[src/rtl/car_cmd_decoder.sv]
// Framed motion-command decoder: parses A5/CMD/ARG/SUM frames from the UART byte stream
// and drives per-channel motor direction codes, a shared speed value and timed runs.
module car_cmd_decoder #(
    parameter int          NUM_CH       = 2,
    parameter int          UNIT_CYCLES  = 1000000,
    parameter int          BYTE_TIMEOUT = 500000,
    parameter logic [7:0]  DEF_SPEED    = 8'd128
) (
    input  logic                  clk,
    input  logic                  rst,
    input  logic [7:0]            rx_data,
    input  logic                  rx_valid,
    output logic [2*NUM_CH-1:0]   motor_dir,
    output logic [7:0]            speed,
    output logic                  busy,
    output logic                  cmd_ok,
    output logic                  cmd_err
);

    localparam int RUN_MAX = 255 * UNIT_CYCLES;
    localparam int RUN_W   = $clog2(RUN_MAX + 1);
    localparam int GAP_W   = $clog2(BYTE_TIMEOUT + 1);

    localparam logic [GAP_W-1:0] GAP_LAST = GAP_W'(BYTE_TIMEOUT - 1);
    localparam logic [RUN_W-1:0] UNIT_V   = RUN_W'(UNIT_CYCLES);
    localparam logic [7:0]       HDR      = 8'hA5;

    typedef enum logic [1:0] {
        P_HDR,
        P_CMD,
        P_ARG,
        P_SUM
    } p_state_e;

    p_state_e               p_state_q, p_state_d;
    logic [7:0]             cmd_q, cmd_d;
    logic [7:0]             arg_q, arg_d;
    logic [GAP_W-1:0]       gap_q, gap_d;
    logic [RUN_W-1:0]       run_q, run_d;
    logic [2*NUM_CH-1:0]    motor_dir_q, motor_dir_d;
    logic [7:0]             speed_q, speed_d;
    logic                   busy_q, busy_d;
    logic                   cmd_ok_q, cmd_ok_d;
    logic                   cmd_err_q, cmd_err_d;

    logic [RUN_W-1:0]       run_load;
    logic                   sum_good;

    // Even channels form the left side, odd channels the right side.
    function automatic logic [2*NUM_CH-1:0] dir_pattern(input logic [7:0] cmd);
        logic [1:0]          l_code;
        logic [1:0]          r_code;
        logic [2*NUM_CH-1:0] pat;
        l_code = 2'b00;
        r_code = 2'b00;
        pat    = '0;
        case (cmd)
            8'h01:   begin l_code = 2'b01; r_code = 2'b01; end
            8'h02:   begin l_code = 2'b10; r_code = 2'b10; end
            8'h03:   begin l_code = 2'b10; r_code = 2'b01; end
            8'h04:   begin l_code = 2'b01; r_code = 2'b10; end
            default: begin l_code = 2'b00; r_code = 2'b00; end
        endcase
        for (int i = 0; i < NUM_CH; i++) begin
            pat[2*i +: 2] = (i % 2 == 0) ? l_code : r_code;
        end
        return pat;
    endfunction

    assign run_load = RUN_W'(arg_q) * UNIT_V;
    assign sum_good = (rx_data == (cmd_q ^ arg_q)) && (cmd_q <= 8'h05);

    always_comb begin
        p_state_d   = p_state_q;
        cmd_d       = cmd_q;
        arg_d       = arg_q;
        gap_d       = gap_q;
        run_d       = run_q;
        motor_dir_d = motor_dir_q;
        speed_d     = speed_q;
        busy_d      = busy_q;
        cmd_ok_d    = 1'b0;
        cmd_err_d   = 1'b0;

        // Run timer first so that an accepted command below overrides an expiry on the same edge.
        if (busy_q) begin
            if (run_q == RUN_W'(1)) begin
                busy_d      = 1'b0;
                motor_dir_d = '0;
                run_d       = '0;
            end else begin
                run_d = run_q - RUN_W'(1);
            end
        end

        if (rx_valid) begin
            gap_d = '0;
            case (p_state_q)
                P_HDR: begin
                    if (rx_data == HDR) p_state_d = P_CMD;
                end
                P_CMD: begin
                    cmd_d     = rx_data;
                    p_state_d = P_ARG;
                end
                P_ARG: begin
                    arg_d     = rx_data;
                    p_state_d = P_SUM;
                end
                default: begin
                    p_state_d = P_HDR;
                    if (sum_good) begin
                        cmd_ok_d = 1'b1;
                        case (cmd_q)
                            8'h00: begin
                                motor_dir_d = '0;
                                busy_d      = 1'b0;
                                run_d       = '0;
                            end
                            8'h05: begin
                                speed_d = arg_q;
                            end
                            default: begin
                                motor_dir_d = dir_pattern(cmd_q);
                                busy_d      = (arg_q != 8'h00);
                                run_d       = run_load;
                            end
                        endcase
                    end else begin
                        cmd_err_d = 1'b1;
                    end
                end
            endcase
        end else if (p_state_q != P_HDR) begin
            // A received byte on the same cycle takes priority over the gap limit (handled above).
            if (gap_q == GAP_LAST) begin
                cmd_err_d = 1'b1;
                p_state_d = P_HDR;
                gap_d     = '0;
            end else begin
                gap_d = gap_q + GAP_W'(1);
            end
        end
    end

    always_ff @(posedge clk or posedge rst) begin
        if (rst) begin
            p_state_q   <= P_HDR;
            cmd_q       <= 8'h00;
            arg_q       <= 8'h00;
            gap_q       <= '0;
            run_q       <= '0;
            motor_dir_q <= '0;
            speed_q     <= DEF_SPEED;
            busy_q      <= 1'b0;
            cmd_ok_q    <= 1'b0;
            cmd_err_q   <= 1'b0;
        end else begin
            p_state_q   <= p_state_d;
            cmd_q       <= cmd_d;
            arg_q       <= arg_d;
            gap_q       <= gap_d;
            run_q       <= run_d;
            motor_dir_q <= motor_dir_d;
            speed_q     <= speed_d;
            busy_q      <= busy_d;
            cmd_ok_q    <= cmd_ok_d;
            cmd_err_q   <= cmd_err_d;
        end
    end

    assign motor_dir = motor_dir_q;
    assign speed     = speed_q;
    assign busy      = busy_q;
    assign cmd_ok    = cmd_ok_q;
    assign cmd_err   = cmd_err_q;

endmodule

[config.mk]
export PLATFORM = ihp-sg13g2
export DESIGN_NAME = car_cmd_decoder
export DESIGN_NICKNAME = d
export VERILOG_FILES = /design/src/rtl/car_cmd_decoder.sv
export SDC_FILE = /design/constraint.sdc
export NUM_CORES = 1
export LEC_CHECK = 0
export ABC_AREA = 1
export ABC_CLOCK_PERIOD_IN_PS = 1800
export BUFFER_PORTS_ARGS = -buffer_cell sg13g2_buf_4
export CELL_PAD_IN_SITES_DETAIL_PLACEMENT = 0
export CELL_PAD_IN_SITES_GLOBAL_PLACEMENT = 1
export CORE_MARGIN = 18
export CORE_UTILIZATION = 44
export DETAILED_ROUTE_END_ITERATION = 12
export PLACE_DENSITY_LB_ADDON = 0.05
export SLEW_MARGIN = 20
export SYNTH_ARGS = -nofsm -noshare
export SYNTH_HDL_FRONTEND = slang
export SYNTH_SLANG_ARGS = --single-unit
[constraint.sdc]
create_clock -name clk -period 1.8 [get_ports clk]
set_input_delay 0.09 -clock clk [delete_from_list [all_inputs] [get_ports clk]]
set_output_delay 0.09 -clock clk [all_outputs]
set_load 0.1 [all_outputs]
[ihp-sg13g2_excerpts/config.mk]
# From ihp-sg13g2/config.mk (excerpt)
# The design's config.mk overrides what is set with ?=.
export DONT_USE_CELLS += \
sg13g2_lgcp_1 \
sg13g2_sighold \
sg13g2_slgcp_1 \
sg13g2_dfrbp_2
export IO_PLACER_V ?= Metal2
export IO_PLACER_H ?= Metal3
export MIN_ROUTING_LAYER    ?= Metal2
export MAX_ROUTING_LAYER    ?= Metal5
[ihp-sg13g2_excerpts/tech.lef]
# From ihp-sg13g2/lef/sg13g2_tech.lef (excerpt)
LAYER Metal2
  TYPE ROUTING ;
  DIRECTION VERTICAL ;
  PITCH 0.48 ;
  WIDTH 0.20 ;
END Metal2
LAYER Metal3
  TYPE ROUTING ;
  DIRECTION HORIZONTAL ;
  PITCH 0.42 ;
  WIDTH 0.20 ;
END Metal3
LAYER Metal4
  TYPE ROUTING ;
  DIRECTION VERTICAL ;
  PITCH 0.48 ;
  WIDTH 0.20 ;
END Metal4
LAYER Metal5
  TYPE ROUTING ;
  DIRECTION HORIZONTAL ;
  PITCH 0.42 ;
  WIDTH 0.20 ;
END Metal5
# From ihp-sg13g2/lef/sg13g2_stdcell.lef (excerpt)
SITE CoreSite
  CLASS CORE ;
  SIZE 0.48 BY 3.78 ;
END CoreSite
[ihp-sg13g2_excerpts/setRC.tcl]
# From ihp-sg13g2/setRC.tcl (excerpt)
# kohm/um and pF/um, for estimates until the routed wires are extracted.
set_layer_rc -layer Metal2 -resistance 2.53519E-03 -capacitance 1.69121E-04
set_layer_rc -layer Metal3 -resistance 1.54329E-03 -capacitance 1.82832E-04
set_layer_rc -layer Metal4 -resistance 6.31424E-04 -capacitance 1.66454E-04
set_layer_rc -layer Metal5 -resistance 6.84051E-04 -capacitance 8.57431E-05
set_wire_rc -signal -resistance 2.07259E-03 -capacitance 1.73072E-04
set_wire_rc -clock -resistance 2.48603E-03 -capacitance 1.44812E-04
[ihp-sg13g2_excerpts/cells.lib]
/* Parts of the Liberty data used for synthesis and timing (excerpt, values as in the source).
   Cells: for some kinds of gate, the type with the most total area after synthesis of the first
   run. Some cells of the worst setup path after layout of the first run are included. Delay tables
   are given for some arcs of that path, cut to the rows and columns near its slews and loads. Of an
   arc's conditions, only those that set its delay on the path are kept. Everything else is left
   out. */
/* ihp-sg13g2/lib/sg13g2_stdcell_typ_1p20V_25C.lib */
library (sg13g2_stdcell_typ_1p20V_25C) {
  delay_model : table_lookup;
  capacitive_load_unit (1,pf);
  leakage_power_unit : "1pW";
  time_unit : "1ns";
  voltage_unit : "1V";
  nom_temperature : 25;
  nom_voltage : 1.2;
  operating_conditions (sg13g2_stdcell_typ_1p20V_25C) {
    process : 1;
    temperature : 25;
    voltage : 1.2;
  }
  lu_table_template (TIMING_DELAY_7x7ds1) {
    variable_1 : input_net_transition;
    variable_2 : total_output_net_capacitance;
  }
  cell (sg13g2_buf_1) {
    area : 7.2576;
    pin (X) {
      direction : "output";
      function : "A";
      timing () {
        related_pin : "A";
        timing_sense : positive_unate;
        timing_type : combinational;
        cell_fall (TIMING_DELAY_7x7ds1) {
          index_1 ("0.0186, 0.0966");
          index_2 ("0.001, 0.0234");
          values ( \
            "0.0526983, 0.107891", \
            "0.0854813, 0.142136" \
          );
        }
      }
    }
    pin (A) {
      direction : "input";
      capacitance : 0.00226339;
    }
  }
  cell (sg13g2_dfrbpq_1) {
    area : 48.9888;
    cell_leakage_power : 510.516;
    pin (Q) {
      direction : "output";
      function : "IQ";
    }
    pin (CLK) {
      direction : "input";
      capacitance : 0.00276968;
    }
    pin (D) {
      direction : "input";
      capacitance : 0.00141962;
    }
    pin (RESET_B) {
      direction : "input";
      capacitance : 0.00508666;
    }
    ff (IQ,IQN) {
      clear : "RESET_B'";
      clocked_on : "CLK";
      next_state : "D";
    }
  }
  cell (sg13g2_dfrbpq_2) {
    area : 50.8032;
    pin (Q) {
      direction : "output";
      function : "IQ";
      timing () {
        related_pin : "CLK";
        timing_sense : non_unate;
        timing_type : rising_edge;
        cell_fall (TIMING_DELAY_7x7ds1) {
          index_1 ("0.0186, 0.0966, 0.174");
          index_2 ("0.001, 0.0468");
          values ( \
            "0.166796, 0.229169", \
            "0.204373, 0.266674", \
            "0.229688, 0.291984" \
          );
        }
      }
    }
    pin (CLK) {
      direction : "input";
      capacitance : 0.00277906;
    }
    pin (D) {
      direction : "input";
      capacitance : 0.00142328;
    }
    pin (RESET_B) {
      direction : "input";
      capacitance : 0.00513072;
    }
    ff (IQ,IQN) {
      clear : "RESET_B'";
      clocked_on : "CLK";
      next_state : "D";
    }
  }
  cell (sg13g2_inv_1) {
    area : 5.4432;
    cell_leakage_power : 63.0032;
    pin (Y) {
      direction : "output";
      function : "!(A)";
      timing () {
        related_pin : "A";
        timing_sense : negative_unate;
        timing_type : combinational;
        cell_rise (TIMING_DELAY_7x7ds1) {
          index_1 ("0.0186, 0.0966, 0.174");
          index_2 ("0.001, 0.0234");
          values ( \
            "0.0205647, 0.0848969", \
            "0.0398334, 0.127379", \
            "0.0494593, 0.16103" \
          );
        }
      }
    }
    pin (A) {
      direction : "input";
      capacitance : 0.00286745;
    }
  }
  cell (sg13g2_nand2_1) {
    area : 7.2576;
    cell_leakage_power : 81.2456;
    pin (Y) {
      direction : "output";
      function : "!(A*B)";
    }
    pin (A) {
      direction : "input";
      capacitance : 0.00288593;
    }
    pin (B) {
      direction : "input";
      capacitance : 0.00297812;
    }
  }
  cell (sg13g2_nand2b_2) {
    area : 14.5152;
    pin (Y) {
      direction : "output";
      function : "!(!A_N*B)";
      timing () {
        related_pin : "A_N";
        timing_sense : positive_unate;
        timing_type : combinational;
        cell_fall (TIMING_DELAY_7x7ds1) {
          index_1 ("0.0186, 0.0966, 0.174");
          index_2 ("0.001, 0.0468, 0.078");
          values ( \
            "0.0842136, 0.188233, 0.254974", \
            "0.122387, 0.226631, 0.293458", \
            "0.148539, 0.254066, 0.320917" \
          );
        }
      }
    }
    pin (A_N) {
      direction : "input";
      capacitance : 0.00219968;
    }
    pin (B) {
      direction : "input";
      capacitance : 0.00561566;
    }
  }
  cell (sg13g2_nand3_1) {
    area : 9.072;
    pin (Y) {
      direction : "output";
      function : "!(A*B*C)";
      timing () {
        related_pin : "A";
        timing_sense : negative_unate;
        timing_type : combinational;
        cell_rise (TIMING_DELAY_7x7ds1) {
          index_1 ("0.0966, 0.174");
          index_2 ("0.001, 0.0234, 0.039");
          values ( \
            "0.0492942, 0.132368, 0.176997", \
            "0.0610425, 0.166523, 0.216295" \
          );
        }
      }
    }
    pin (A) {
      direction : "input";
      capacitance : 0.00287977;
    }
    pin (B) {
      direction : "input";
      capacitance : 0.00300949;
    }
    pin (C) {
      direction : "input";
      capacitance : 0.00297917;
    }
  }
  cell (sg13g2_nor2_2) {
    area : 10.8864;
    pin (Y) {
      direction : "output";
      function : "!(A+B)";
      timing () {
        related_pin : "A";
        timing_sense : negative_unate;
        timing_type : combinational;
        cell_rise (TIMING_DELAY_7x7ds1) {
          index_1 ("0.0186, 0.0966, 0.174");
          index_2 ("0.001, 0.0234");
          values ( \
            "0.0393946, 0.106203", \
            "0.0627281, 0.136898", \
            "0.0745904, 0.16073" \
          );
        }
      }
    }
    pin (A) {
      direction : "input";
      capacitance : 0.00580332;
    }
    pin (B) {
      direction : "input";
      capacitance : 0.00560432;
    }
  }
  cell (sg13g2_o21ai_1) {
    area : 9.072;
    cell_leakage_power : 126.64;
    pin (Y) {
      direction : "output";
      function : "!((A1+A2)*B1)";
    }
    pin (A1) {
      direction : "input";
      capacitance : 0.00337155;
    }
    pin (A2) {
      direction : "input";
      capacitance : 0.0033406;
    }
    pin (B1) {
      direction : "input";
      capacitance : 0.00320963;
    }
  }
  cell (sg13g2_xnor2_1) {
    area : 14.5152;
    cell_leakage_power : 194.767;
    pin (Y) {
      direction : "output";
      function : "!(A^B)";
      timing () {
        related_pin : "A";
        timing_sense : positive_unate;
        timing_type : combinational;
        when : "B";
        cell_fall (TIMING_DELAY_7x7ds1) {
          index_1 ("0.0966, 0.174, 0.3294");
          index_2 ("0.001, 0.0234, 0.039");
          values ( \
            "0.106734, 0.203694, 0.26812", \
            "0.130174, 0.227612, 0.291968", \
            "0.163839, 0.262362, 0.326809" \
          );
        }
      }
    }
    pin (A) {
      direction : "input";
      capacitance : 0.00562179;
    }
    pin (B) {
      direction : "input";
      capacitance : 0.00508831;
    }
  }
}
# Yosys cells after proc, flatten, opt, wreduce, memory -nomap -nowiden
# Cells that the tools add are included.
# word_totals
register_bits	80
output_inout_bits	15
word_cells	80
# classes
add_sub_neg	2
n_mul	1
magnitude_cmp	1
n_eq_ne	12
mux	36
bitwise_logic	2
reduce_logical	16
# ops
operator	n
two-way mux 28 bit	5
two-way mux 19 bit	3
one-hot mux 28 bit (2 select lines)	1
equality test 28 x 1 -> 1 bit (second input constant)	1
subtractor 28 x 1 -> 28 bit (second input constant)	1
multiplier 8 x 14 -> 22 bit (second input constant)	1
two-way mux 4 bit	5
adder 19 x 1 -> 19 bit (second input constant)	1
equality test 19 bit (second input constant)	1
equality test 8 x 2 -> 1 bit (second input constant)	2
equality test 8 x 3 -> 1 bit (second input constant)	2
two-way mux 1 bit	13
equality test 8 x 1 -> 1 bit (second input constant)	1
equality test 8 bit	1
equality test 8 bit (second input constant)	1
less-or-equal comparator 8 x 3 -> 1 bit (second input constant)	1
zero test 8 bit	1
two-way mux 2 bit	4
one-hot mux 2 bit (2 select lines)	2
one-hot mux 4 bit (2 select lines)	1
nonzero test 8 bit	1
OR reduction 2 bit	4
XOR 8 bit	1
one-hot mux 2 bit (3 select lines)	1
12 further kinds	15

# Logic depth before layout (Yosys ltp)
# Gate-level depths: netlist of the first run.
# depth
depth_word	7
depth_mapped	24
ltp_nobuf	24

# Worst setup path after synthesis of the first run
# No wires, ideal clock.
# synth_timing
path_kind	flip-flop to flip-flop
startpoint	register busy_q (netlist: busy)
endpoint	register run_q[18]
setup_time_ns	0.128
arrival_ns	1.860
path_slack_ns	-0.188
path_stages_with_launch	19
path_buffers	0
cell_sequence	dfrbpq_1 inv_1 nor2_1 inv_1 nor2_1 inv_1 nor2_2 inv_1 nor3_2 inv_1 nor2_1 inv_1 nor2_1 inv_1 nor2_1 a21oi_1 o21ai_1 nand2_1 o21ai_1
# synth_between
elab_chain_cells	5
# synth_lines
item	line_no	text
start, declared	42	logic busy_q, busy_d;
start signal, assigned	166	busy_q <= busy_d;
two-way mux 28 bit *	86	if (busy_q) begin
one-hot mux 28 bit (2 select lines)	114	case (cmd_q)
two-way mux 28 bit	112	if (sum_good) begin
two-way mux 28 bit	98	case (p_state_q)
two-way mux 28 bit *	96	if (rx_valid) begin
via run_d[18]	39	logic [RUN_W-1:0] run_q, run_d;
end signal, assigned	163	run_q <= run_d;
end, declared	39	
# The timed path passes the listed nets; every way through them passes the cells marked *.
# A chain may end at the register's enable or synchronous reset.

# Worst setup path in the final report of the first run
# layout_timing
startpoint	register arg_q[3]
endpoint	register run_q[26]
# layout_between
elab_chain_cells	6
# layout_lines
item	line_no	text
start, declared	37	logic [7:0] arg_q, arg_d;
start signal, assigned	161	arg_q <= arg_d;
branches (longest 3 deep; another with multiplier 8 x 14 -> 22 bit)	n/a	
two-way mux 28 bit *	112	
two-way mux 28 bit *	98	
two-way mux 28 bit *	96	
via run_d[26]	39	
# Mark *: on every way through the listed nets, which the timed path passes.

# Cells and area after synthesis of the first run, for the excerpt's cell types
# synth_cells_by_type
lib_cell	n	total_area_um2
dfrbpq_1	80	3919.1
nand2_1	125	907.2
xnor2_1	46	667.7
o21ai_1	69	626.0
inv_1	113	615.1
nand3_1	44	399.2
buf_1	9	65.3
nor2_2	4	43.5
nand2b_2	1	14.5
other types (24)	313	3124.2
all cells	804	10381.8

# Cell delays on the worst setup path of the routed design of the first run
# Extracted parasitics: loads include the wires, and delays are computed at the effective capacitance, not at the whole load.
# layout_launch
path_kind	flip-flop to flip-flop
launch_clk_at_ns	0.2874
# layout_path_arcs
lib_cell	pins	edge_in_out	wire_delay_in_ns	input_transition_ns	output_load_pF	cell_delay_ns
dfrbpq_2	CLK -> Q	rise -> fall	0.0000	0.0280	0.0225	0.2004
inv_1	A -> Y	fall -> rise	0.0003	0.0470	0.0093	0.0546
nand2_2	A -> Y	rise -> fall	0.0001	0.0492	0.0145	0.0680
nand3_1	B -> Y	fall -> rise	0.0001	0.0576	0.0152	0.0883
buf_2	A -> X	rise -> rise	0.0002	0.0840	0.0124	0.1051
nand3_1	A -> Y	rise -> fall	0.0001	0.0381	0.0110	0.1123
xnor2_1	A -> Y	fall -> fall	0.0001	0.1171	0.0103	0.1530
buf_1	A -> X	fall -> fall	0.0001	0.0836	0.0064	0.0936
nand2b_2	A_N -> Y	fall -> fall	0.0001	0.0308	0.0166	0.1256
nand2_2	A -> Y	fall -> rise	0.0001	0.0635	0.0086	0.0444
xnor2_1	B -> Y	rise -> rise	0.0001	0.0387	0.0110	0.1148
nor2_2	A -> Y	rise -> fall	0.0001	0.1239	0.0114	0.0760
nand2b_2	A_N -> Y	fall -> fall	0.0001	0.0472	0.0217	0.1449
nor2_2	A -> Y	fall -> rise	0.0007	0.0830	0.0082	0.0821
buf_1	A -> X	rise -> rise	0.0001	0.0553	0.0069	0.0826
nand3_1	A -> Y	rise -> fall	0.0001	0.0380	0.0101	0.1069
nand3_1	A -> Y	fall -> rise	0.0001	0.1052	0.0050	0.0657
nand3_1	B -> Y	rise -> fall	0.0000	0.0586	0.0032	0.0803
nand2_1	A -> Y	fall -> rise	0.0000	0.0543	0.0023	0.0367
# layout_path_end
arrival_ns	2.1252
t_required_ns	1.9921
path_slack_ns	-0.1331

==> results of run 1 <==
[synthesized netlist by cell type, types with 2 or more instances]
library cell	instances	share of area [%]
a21oi_1	44	3.8
dfrbpq_1	80	38
xnor2_1	46	6.4
buf_1	9	0.63
nor3_2	2	0.31
a22oi_1	5	0.52
a21oi_2	4	0.56
inv_1	113	5.9
nor2b_1	16	1.4
nand4_1	9	0.94
nor3_1	36	3.1
buf_16	2	0.87
inv_2	9	0.63
nor2_1	81	5.7
nand3_1	44	3.8
o21ai_1	69	6.0
buf_4	3	0.42
buf_8	5	1.1
nor4_1	9	0.94
a21o_1	7	0.86
or2_1	4	0.35
and2_1	6	0.52
nor2_2	4	0.42
nand2_1	125	8.7
and3_1	2	0.24
nand2_2	22	2.3
nand3b_1	4	0.49
nand2b_1	20	1.7
xor2_1	20	2.8
[routing by layer]
metal	vias up	GRT usage (%)
Metal5	-	0
Metal4	0	0.0747
Metal3	71	12.5
Metal2	2450	20.6
Metal1	3094	-
[repair_timing]
item / 4_1_cts / 5_1_grt
hold endpoints to repair: 11 / 0
endpoints found under the setup margin: 18 / 36
setup buffers: 25 / 15
hold buffers: 6 / 0
gates resized for setup: 27 / 23
pin swaps: 23 / 35
[critical path, cell delays in order, from the launching register on]
cell and delay (ns):
dfrbpq_2 0.20, inv_1 0.05, nand2_2 0.07, nand3_1 0.09, buf_2 0.11, nand3_1 0.11
xnor2_1 0.15, buf_1 0.09, nand2b_2 0.13, nand2_2 0.04, xnor2_1 0.11, nor2_2 0.08
nand2b_2 0.14, nor2_2 0.08, buf_1 0.08, nand3_1 0.11, nand3_1 0.07, nand3_1 0.08
nand2_1 0.04
[area by class of cell]
cell class	count	area, um2
inverters	122	695
multi-input cells	583	5640
clock buffers	17	749
fillers	1391	10100
flip-flops and latches	80	3930
repair buffers	227	2010
[sequential cells by signal (all words and copies together) (netlist names)]
name       cells
p_state_q      2
run_q         28
busy           1
gap_q         19
cmd_err        1
motor_dir      4
cmd_q          8
speed          8
arg_q          8
cmd_ok         1
[cells in the final DEF, fill, tap and decap left out, types with 2 or more instances in the layout]
master and instances:
buf_2 15, nand2b_2 4, buf_4 28, buf_1 173
xnor2_1 46, nand3b_1 4, nor2_2 16, o21ai_1 69
nor2_1 69, nand3_1 44, buf_8 6, dfrbpq_2 6
nor2b_2 2, nand2_1 110, nand4_1 9, a22oi_1 5
buf_16 16, nor2b_1 14, dfrbpq_1 74, nor3_2 4
dlygate4sd3_1 6, a21oi_2 10, nand2_2 37, inv_2 14
nand2b_1 17, or2_1 4, nor3_1 34, a21oi_1 38
inv_1 107, xor2_1 20, a21o_1 7, nor4_1 9
and2_1 5
[worst min path at each step]
stage / startpoint / to / slack [ns]
finish: rx_data[3] / cmd_q[3]$_DFFE_PP0P_ / 0.02
global placement: rx_valid / gap_q[2]$_DFFE_PP0P_ / 0.26
global route: rx_data[3] / cmd_q[3]$_DFFE_PP0P_ / 0.03
CTS: rx_data[3] / cmd_q[3]$_DFFE_PP0P_ / 0.01
detailed placement: rx_valid / gap_q[2]$_DFFE_PP0P_ / 0.26
floorplan: rx_data[0] / cmd_q[0]$_DFFE_PP0P_ / 0.19
[cell families after synthesis]
group / synth area share (%)
buf+inv: 9.61
compound gates: 12.0
simple gates: 31.5
flops: 37.7
xor+xnor: 9.23
[metrics by stage]
stage                     cell area, um2  instances  hold slack (ns)  utilization, %
after floorplan                    10400        804            0.189               -
after global placement             11700        971            0.256            50.5
after detailed placement           11700        971            0.258            50.5
after CTS                          12800       1017          0.00952            55.5
after global routing               13000       1029           0.0311            56.3
final                              13000       1029           0.0209            56.3
==> impl_metrics.py, run 1 <==
metrics = {
    "outcome": {
        "status": "complete, but fails checks",
        "violations": "fanout limit, setup timing",
    },
    "detailed_routing": {
        "wl_metal4_um": 371,
        "wirelength_um": 20800,
        "post-route-drc-count": 0,
        "vias": 5615,
        "drt_pre_antenna_iters": 4,
        "first_iter_violations": 269,
        "top_layer": "Metal4",
        "dr_wl_metal3_um": 8670,
        "ant_nets": 0,
        "routed_via_density": 5.46,
        "wire_per_inst_um": 20.2,
        "metal2_length_um": 11800,
    },
    "global_routing": {
        "grt_overflow": 0,
        "antenna_found_initial": 0,
        "grt_max_degree": 17,
        "grt_pass1_wl_um": 34200,
        "grt_use_total_pct": 8.05,
        "grt_pass1_vias": 5808,
    },
    "synthesis": {
        "synth_area_um2": 10400,
        "yosys_register_bits": 80,
        "synthFlopType": "dfrbpq_1",
        "syn-instance-count": 804,
        "yosysWarnings": 1,
        "synth_nets": 815,
        "ys_seq_area_share_pct": 37.7,
        "avgSynthCellArea_um2": 12.9,
        "synth.distinct_cells": 33,
    },
    "timing": {
        "fanout_violations": 1,
        "fin_crit_sh_pct": 107,
        "tightest_slew_ns": 0.441,
        "max_freq_mhz": 517,
        "setup_slack_ns": -0.133,
        "rsz0062_at_grt": "yes",
        "hold_viol_final": 0,
        "fin_crit_ns": 1.93,
        "setup-tns-final_ns": -0.593,
        "slew_viol_final": 0,
        "slew_headroom_pct": 82.4,
        "finalSetupViolations": 6,
        "clock-skew-final_ns": 0.0268,
    },
    "setup_path": {
        "critPathLaunchType": "register",
        "critPathCapture": "run_q[26]$_DFF_PP0_",
        "end_kind": "register",
        "reg2reg_setup_slack_ns": -0.13,
        "worstSetupStartpoint": "arg_q[3]$_DFFE_PP0P_",
        "cp_max_fo": 5,
        "r2r-end": "run_q[26]$_DFF_PP0_",
        "critPathArrivalTime_ns": 2.13,
        "crit_type": "reg -> reg",
        "regToRegStartpoint": "arg_q[3]$_DFFE_PP0P_",
        "critPathRequiredTime_ns": 1.99,
        "ff2ff_path_depth": 18,
    },
    "clock_network": {
        "cts_htree_levels": 4,
        "max-clock-path-buffers": 2,
        "cts_root_buf": "buf_8",
        "cts.clk_slew.worst_paths_ns": 0.03,
        "cts_tree": "done",
        "cts_sinks": 80,
        "cts_buffers": 17,
        "clk_latency_ns": 0.31,
    },
    "floorplanning": {
        "die_area_um2": 36000,
        "taps": 0,
        "start_util_pct": 44.8,
        "die_y_um": 190,
        "num_io_pins": 26,
        "row_count": 40,
        "dieWidth_um": 190,
        "fp.coreArea_um2": 23200,
    },
    "worst_hold_path": {
        "hold_path_depth": 3,
        "min_path_type": "in -> reg",
    },
    "job": {
        "maxCapViolations": 0,
    },
    "place": {
        "io_buffers": 25,
        "gp_congestion": 0.491,
        "dpl.hpwl_um": 16900,
        "post-place-ws_ns": -0.266,
    },
    "finish": {
        "n_antenna_cell": 0,
        "areaGrowthSynthToFinish_pct": 25.4,
        "fin_nets": 1042,
        "layout-drive-gt1-share_pct": 15.7,
    },
}
Power of run 1 is not shown: default switching activity piles up to over one toggle a cycle in this logic, so the estimate is an artifact.
==> run 2: changes to the inputs <==
SKIP_CTS_REPAIR_TIMING = 1   (was default)
==> run 2 against run 1 <==
Effect of this change: the run ends with hold timing, fanout limit, setup timing unresolved; via count shrank 0.21%; core utilization shrank 0.52 points; non-clock buffer count shrank 10.
==> impl_metrics.py, run 2 (synthesized netlist as in run 1, its figures left out) <==
metrics = {
    "outcome": {
        "status": "complete, but fails checks",
        "violations": "hold timing, fanout limit, setup timing",
    },
    "floorplanning": {
        "die_area_um2": 36000,
        "die_y_um": 190,
        "taps": 0,
        "num_io_pins": 26,
        "row_count": 40,
        "dieWidth_um": 190,
        "start_util_pct": 44.8,
        "fp.coreArea_um2": 23200,
    },
    "finish": {
        "n_antenna_cell": 0,
        "postLayoutCoreUtil_pct": 55.7,
        "final_common_cell": "buf_1",
        "layout-drive-gt1-share_pct": 15.7,
        "top_regs": "run_q (28), gap_q (19)",
        "mostFrequentLayoutCells": "buf_1 (161), nand2_1 (116), inv_1 (108)",
        "areaGrowthSynthToFinish_pct": 24.3,
        "regMostFlops": "run_q",
        "nFillCells": 1400,
        "fin_nets": 1032,
        "largest_reg_flops": 28,
    },
    "timing": {
        "clock-skew-final_ns": 0.0300,
        "finalSetupViolations": 6,
        "slew_headroom_pct": 82.5,
        "fin_crit_sh_pct": 109,
        "fanout_violations": 1,
        "tightest_slew_ns": 0.440,
        "setup_slack_ns": -0.171,
        "slew_viol_final": 0,
        "max_freq_mhz": 507,
        "hold_slack_ns": -0.00199,
        "rsz0062_at_grt": "yes",
        "fin_crit_ns": 1.97,
        "hold_viol_final": 1,
    },
    "place": {
        "dpl.hpwl_um": 16900,
        "io_buffers": 25,
        "gp_congestion": 0.491,
    },
    "global_routing": {
        "grt_pass1_wl_um": 33600,
        "grt_pass1_vias": 5704,
        "grt_max_degree": 17,
        "antenna_found_initial": 0,
        "grt_use_total_pct": 7.94,
        "grt_overflow": 0,
    },
    "detailed_routing": {
        "wirelength_um": 20700,
        "post-route-drc-count": 0,
        "dr_wl_metal3_um": 8730,
        "wl_metal4_um": 341,
        "drt_pre_antenna_iters": 4,
        "vias": 5603,
        "routed_via_density": 5.50,
        "wire_per_inst_um": 20.3,
        "first_iter_violations": 239,
        "top_layer": "Metal4",
        "metal2_length_um": 11600,
        "ant_nets": 0,
    },
    "setup_path": {
        "path_buf_inv": 2,
        "critPathRequiredTime_ns": 2.00,
        "crit_slowest_cell": "dfrbpq_2",
        "path_cells": "inv_2 > nand2_1 > nand3_1 > nand2_2 > xnor2_1 > xnor2_1 > xnor2_1 > xnor2_1 > xnor2_1 > buf_1 > nor3_1 > nand2_1 > nand2_2 > nand2_2 > nand3_1 > nand3_1 > nand2_1",
        "critPathMaxStageDelay_ns": 0.23,
        "path_common_cell": "xnor2_1",
        "worst_path_dominant_cell_family": "XOR/XNOR gates",
        "end_kind": "register",
        "critPathLaunchType": "register",
        "cp_max_fo": 6,
        "crit_type": "reg -> reg",
        "critPathArrivalTime_ns": 2.17,
    },
    "clock_network": {
        "cts_buffers": 17,
        "cts.clk_slew.worst_paths_ns": 0.03,
        "cts_root_buf": "buf_8",
        "cts_tree": "done",
        "cts_sinks": 80,
        "max-clock-path-buffers": 2,
        "cts_htree_levels": 4,
        "clk_latency_ns": 0.31,
    },
    "worst_hold_path": {
        "min_path_type": "in -> reg",
    },
    "job": {
        "maxCapViolations": 0,
    },
}
-- run 2: cell count changes in the layout (fill, tap and decap cells not counted), sizes merged --
cell,before,now
dlygate4sd3,6,4
buf,238,230
-- run 2: worst min-delay path: stages --
cell     delay [ns]
buf_4          0.07
nand2_1        0.05
o21ai_1        0.04
-- run 2: metal layers --
metal   vias up  global-route usage (%)
Metal5        -                       0
Metal3       68                    12.5
Metal4        0                  0.0498
Metal1     3077                       -
Metal2     2458                    20.1
-- run 2: path summary, 6_finish.rpt --
check | from | to | slack, ns | depth (start not counted)
setup / recovery | arg_q[6]$_DFFE_PP0P_ | run_q[25]$_DFF_PP0_ | -0.17 | 17
hold / removal | rx_data[2] | cmd_q[2]$_DFFE_PP0P_ | -0.002 | 3
setup reg to reg | arg_q[6]$_DFFE_PP0P_ | run_q[25]$_DFF_PP0_ | -0.17 | 17
hold reg to reg | gap_q[2]$_DFFE_PP0P_ | gap_q[2]$_DFFE_PP0P_ | 0.29 | 2
max in group asynchronous | rst | speed[1]$_DFFE_PP0P_ | 1.09 | 4
min in group asynchronous | rst | run_q[6]$_DFF_PP0_ | 0.13 | 2
-- run 2: stage by stage --
stage / cell area, um2 / hold slack (ns) / TNS, ns / cells / setup WS, ns
after floorplan: 10400 / 0.189 / 0 / 804 / 0.00165
after global placement: 11700 / 0.256 / -0.864 / 971 / -0.181
after detailed placement: 11700 / 0.258 / -1.38 / 971 / -0.266
after CTS: 12400 / -0.0633 / -1.54 / 988 / -0.274
after global routing: 12900 / -0.0000190 / -1.63 / 1019 / -0.270
final: 12900 / -0.00199 / -0.697 / 1019 / -0.171
-- run 2: final cells by class --
class | count | area (um2) | area share [%]
clock buffers | 17 | 749 | 5.81
inverters | 122 | 693 | 5.37
multi-input cells | 583 | 5620 | 43.5
flip-flops and latches | 80 | 3930 | 30.5
repair buffers | 217 | 1910 | 14.8
Power of run 2 is left out for the same reason.
==> run 3: changes to the inputs <==
BUFFER_PORTS_ARGS = default   (was -buffer_cell sg13g2_buf_4)
CORE_UTILIZATION = 45   (was 44)
DONT_BUFFER_PORTS = 1   (was default)
==> run 3 against run 2 <==
Effect of this change: the flow still finishes with violations (hold timing, fanout limit, setup timing); non-clock buffer count down 19; setup slack worse by 0.046 ns; global-route usage down 0.23 points; sequential share of layout area up 0.39 points; fmax down 2.3%; flip-flop and latch count unchanged; highest routed layer unchanged; routed wire length down 0.15%; clock skew down 0.022 ns.
==> impl_metrics.py, run 3 (synthesized netlist as in run 1, its figures left out) <==
metrics = {
    "finish": {
        "mostFrequentLayoutCells": "buf_1 (160), nand2_1 (113), inv_1 (105)",
        "fin_nets": 1013,
        "final_common_cell": "buf_1",
        "areaGrowthSynthToFinish_pct": 22.6,
        "regMostFlops": "run_q",
        "largest_reg_flops": 28,
        "regArea_um2": 3930,
        "n_antenna_cell": 0,
        "multi_input_area_um2": 5660,
        "nFillCells": 1320,
        "layout-drive-gt1-share_pct": 14.7,
        "top_regs": "run_q (28), gap_q (19)",
    },
    "timing": {
        "slew_headroom_pct": 80.8,
        "tightest_slew_ns": 0.482,
        "finalSetupViolations": 12,
        "fin_crit_sh_pct": 112,
        "setup_slack_ns": -0.216,
        "fanout_violations": 2,
        "slew_viol_final": 0,
        "fin_crit_ns": 2.02,
        "clock-skew-final_ns": 0.00787,
        "hold_slack_ns": -0.00893,
        "hold_viol_final": 1,
        "max_freq_mhz": 496,
        "rsz0062_at_grt": "yes",
    },
    "place": {
        "dpl.hpwl_um": 16500,
        "io_buffers": 0,
        "gp_congestion": 0.484,
        "post-place-ws_ns": -0.174,
    },
    "global_routing": {
        "antenna_found_initial": 0,
        "grt_use_total_pct": 7.71,
        "grt_pass1_vias": 5471,
        "grt_pass1_wl_um": 32200,
        "grt_overflow": 0,
        "grt_max_degree": 17,
    },
    "floorplanning": {
        "row_count": 39,
        "fp.coreArea_um2": 22300,
        "num_io_pins": 26,
        "dieWidth_um": 188,
        "start_util_pct": 46.6,
        "die_area_um2": 35300,
        "die_y_um": 188,
        "taps": 0,
    },
    "detailed_routing": {
        "wirelength_um": 20600,
        "post-route-drc-count": 0,
        "wire_per_inst_um": 20.6,
        "first_iter_violations": 273,
        "drt_pre_antenna_iters": 4,
        "vias": 5540,
        "ant_nets": 0,
        "routed_via_density": 5.54,
    },
    "outcome": {
        "status": "complete, but fails checks",
        "violations": "hold timing, fanout limit, setup timing",
    },
    "setup_path": {
        "cp_max_fo": 5,
        "crit_type": "reg -> reg",
        "critPathArrivalTime_ns": 2.18,
        "critPathRequiredTime_ns": 1.96,
        "end_kind": "register",
        "critPathLaunchType": "register",
    },
    "clock_network": {
        "cts.clk_slew.worst_paths_ns": 0.03,
        "cts_sinks": 80,
        "cts_htree_levels": 4,
        "cts_root_buf": "buf_8",
        "cts_buffers": 17,
        "max-clock-path-buffers": 2,
        "cts_tree": "done",
        "clk_latency_ns": 0.30,
    },
    "worst_hold_path": {
        "min_path_type": "in -> reg",
    },
    "job": {
        "maxCapViolations": 0,
    },
}
[run 3: cell types whose count changed in the layout (fill, tap and decap cells not counted), moves of 4 or more]
cell	change
nor2_1	-6
buf_2	-4
nor2_2	+6
dlygate4sd3_1	+5
buf_4	-21
inv_2	+4
[run 3: layer usage]
metal	GRT usage, %	up-vias	routed length [um]
Metal5	0	-	0
Metal4	0.0501	0	319
Metal3	12.5	68	8850
Metal2	19.0	2438	11500
Metal1	-	3034	-
[run 3: area by class of cell]
| class | count | area share, % |
|---|---|---|
| flip-flops and latches | 80 | 30.9 |
| repair buffers | 198 | 13.3 |
| inverters | 122 | 5.46 |
| multi-input cells | 583 | 44.5 |
| clock buffers | 17 | 5.89 |
[run 3: path summary, 6_finish.rpt]
path	end	start	slack, ns	cells past startpoint
setup / recovery	run_q[27]$_DFF_PP0_	arg_q[3]$_DFFE_PP0P_	-0.22	21
hold / removal	gap_q[7]$_DFFE_PP0P_	rx_valid	-0.009	3
setup reg to reg	run_q[27]$_DFF_PP0_	arg_q[3]$_DFFE_PP0P_	-0.22	21
hold reg to reg	speed[7]$_DFFE_PP1P_	speed[7]$_DFFE_PP1P_	0.29	2
max in group asynchronous	run_q[19]$_DFF_PP0_	rst	1.26	3
min in group asynchronous	gap_q[0]$_DFFE_PP0P_	rst	0.15	2
[run 3: per-stage QoR]
stage	TNS (ns)	instances	utilization, %	hold slack [ns]	instance area, um2
final	-1.40	1000	57.1	-0.00893	12700
after global routing	-7.75	1000	57.1	0.00169	12700
after CTS	-2.07	955	53.8	-0.167	12000
after detailed placement	-1.85	938	50.4	0.161	11200
after global placement	-1.19	938	50.4	0.159	11200
after floorplan	0	804	-	0.189	10400
[run 3: critical path: stages (launching register included)]
cell	delay, ns
dfrbpq_2	0.21
inv_2	0.04
nand2_2	0.05
nand2_2	0.05
nand2_2	0.06
nand3_1	0.14
nand3_1	0.09
buf_4	0.12
buf_1	0.09
inv_2	0.03
a21oi_2	0.10
inv_2	0.05
nand2_2	0.04
inv_2	0.03
a21oi_2	0.09
xnor2_1	0.18
nor2_2	0.10
a21oi_2	0.09
buf_1	0.09
o21ai_1	0.10
nand2_1	0.07
o21ai_1	0.05
Power of run 3 is left out for the same reason.
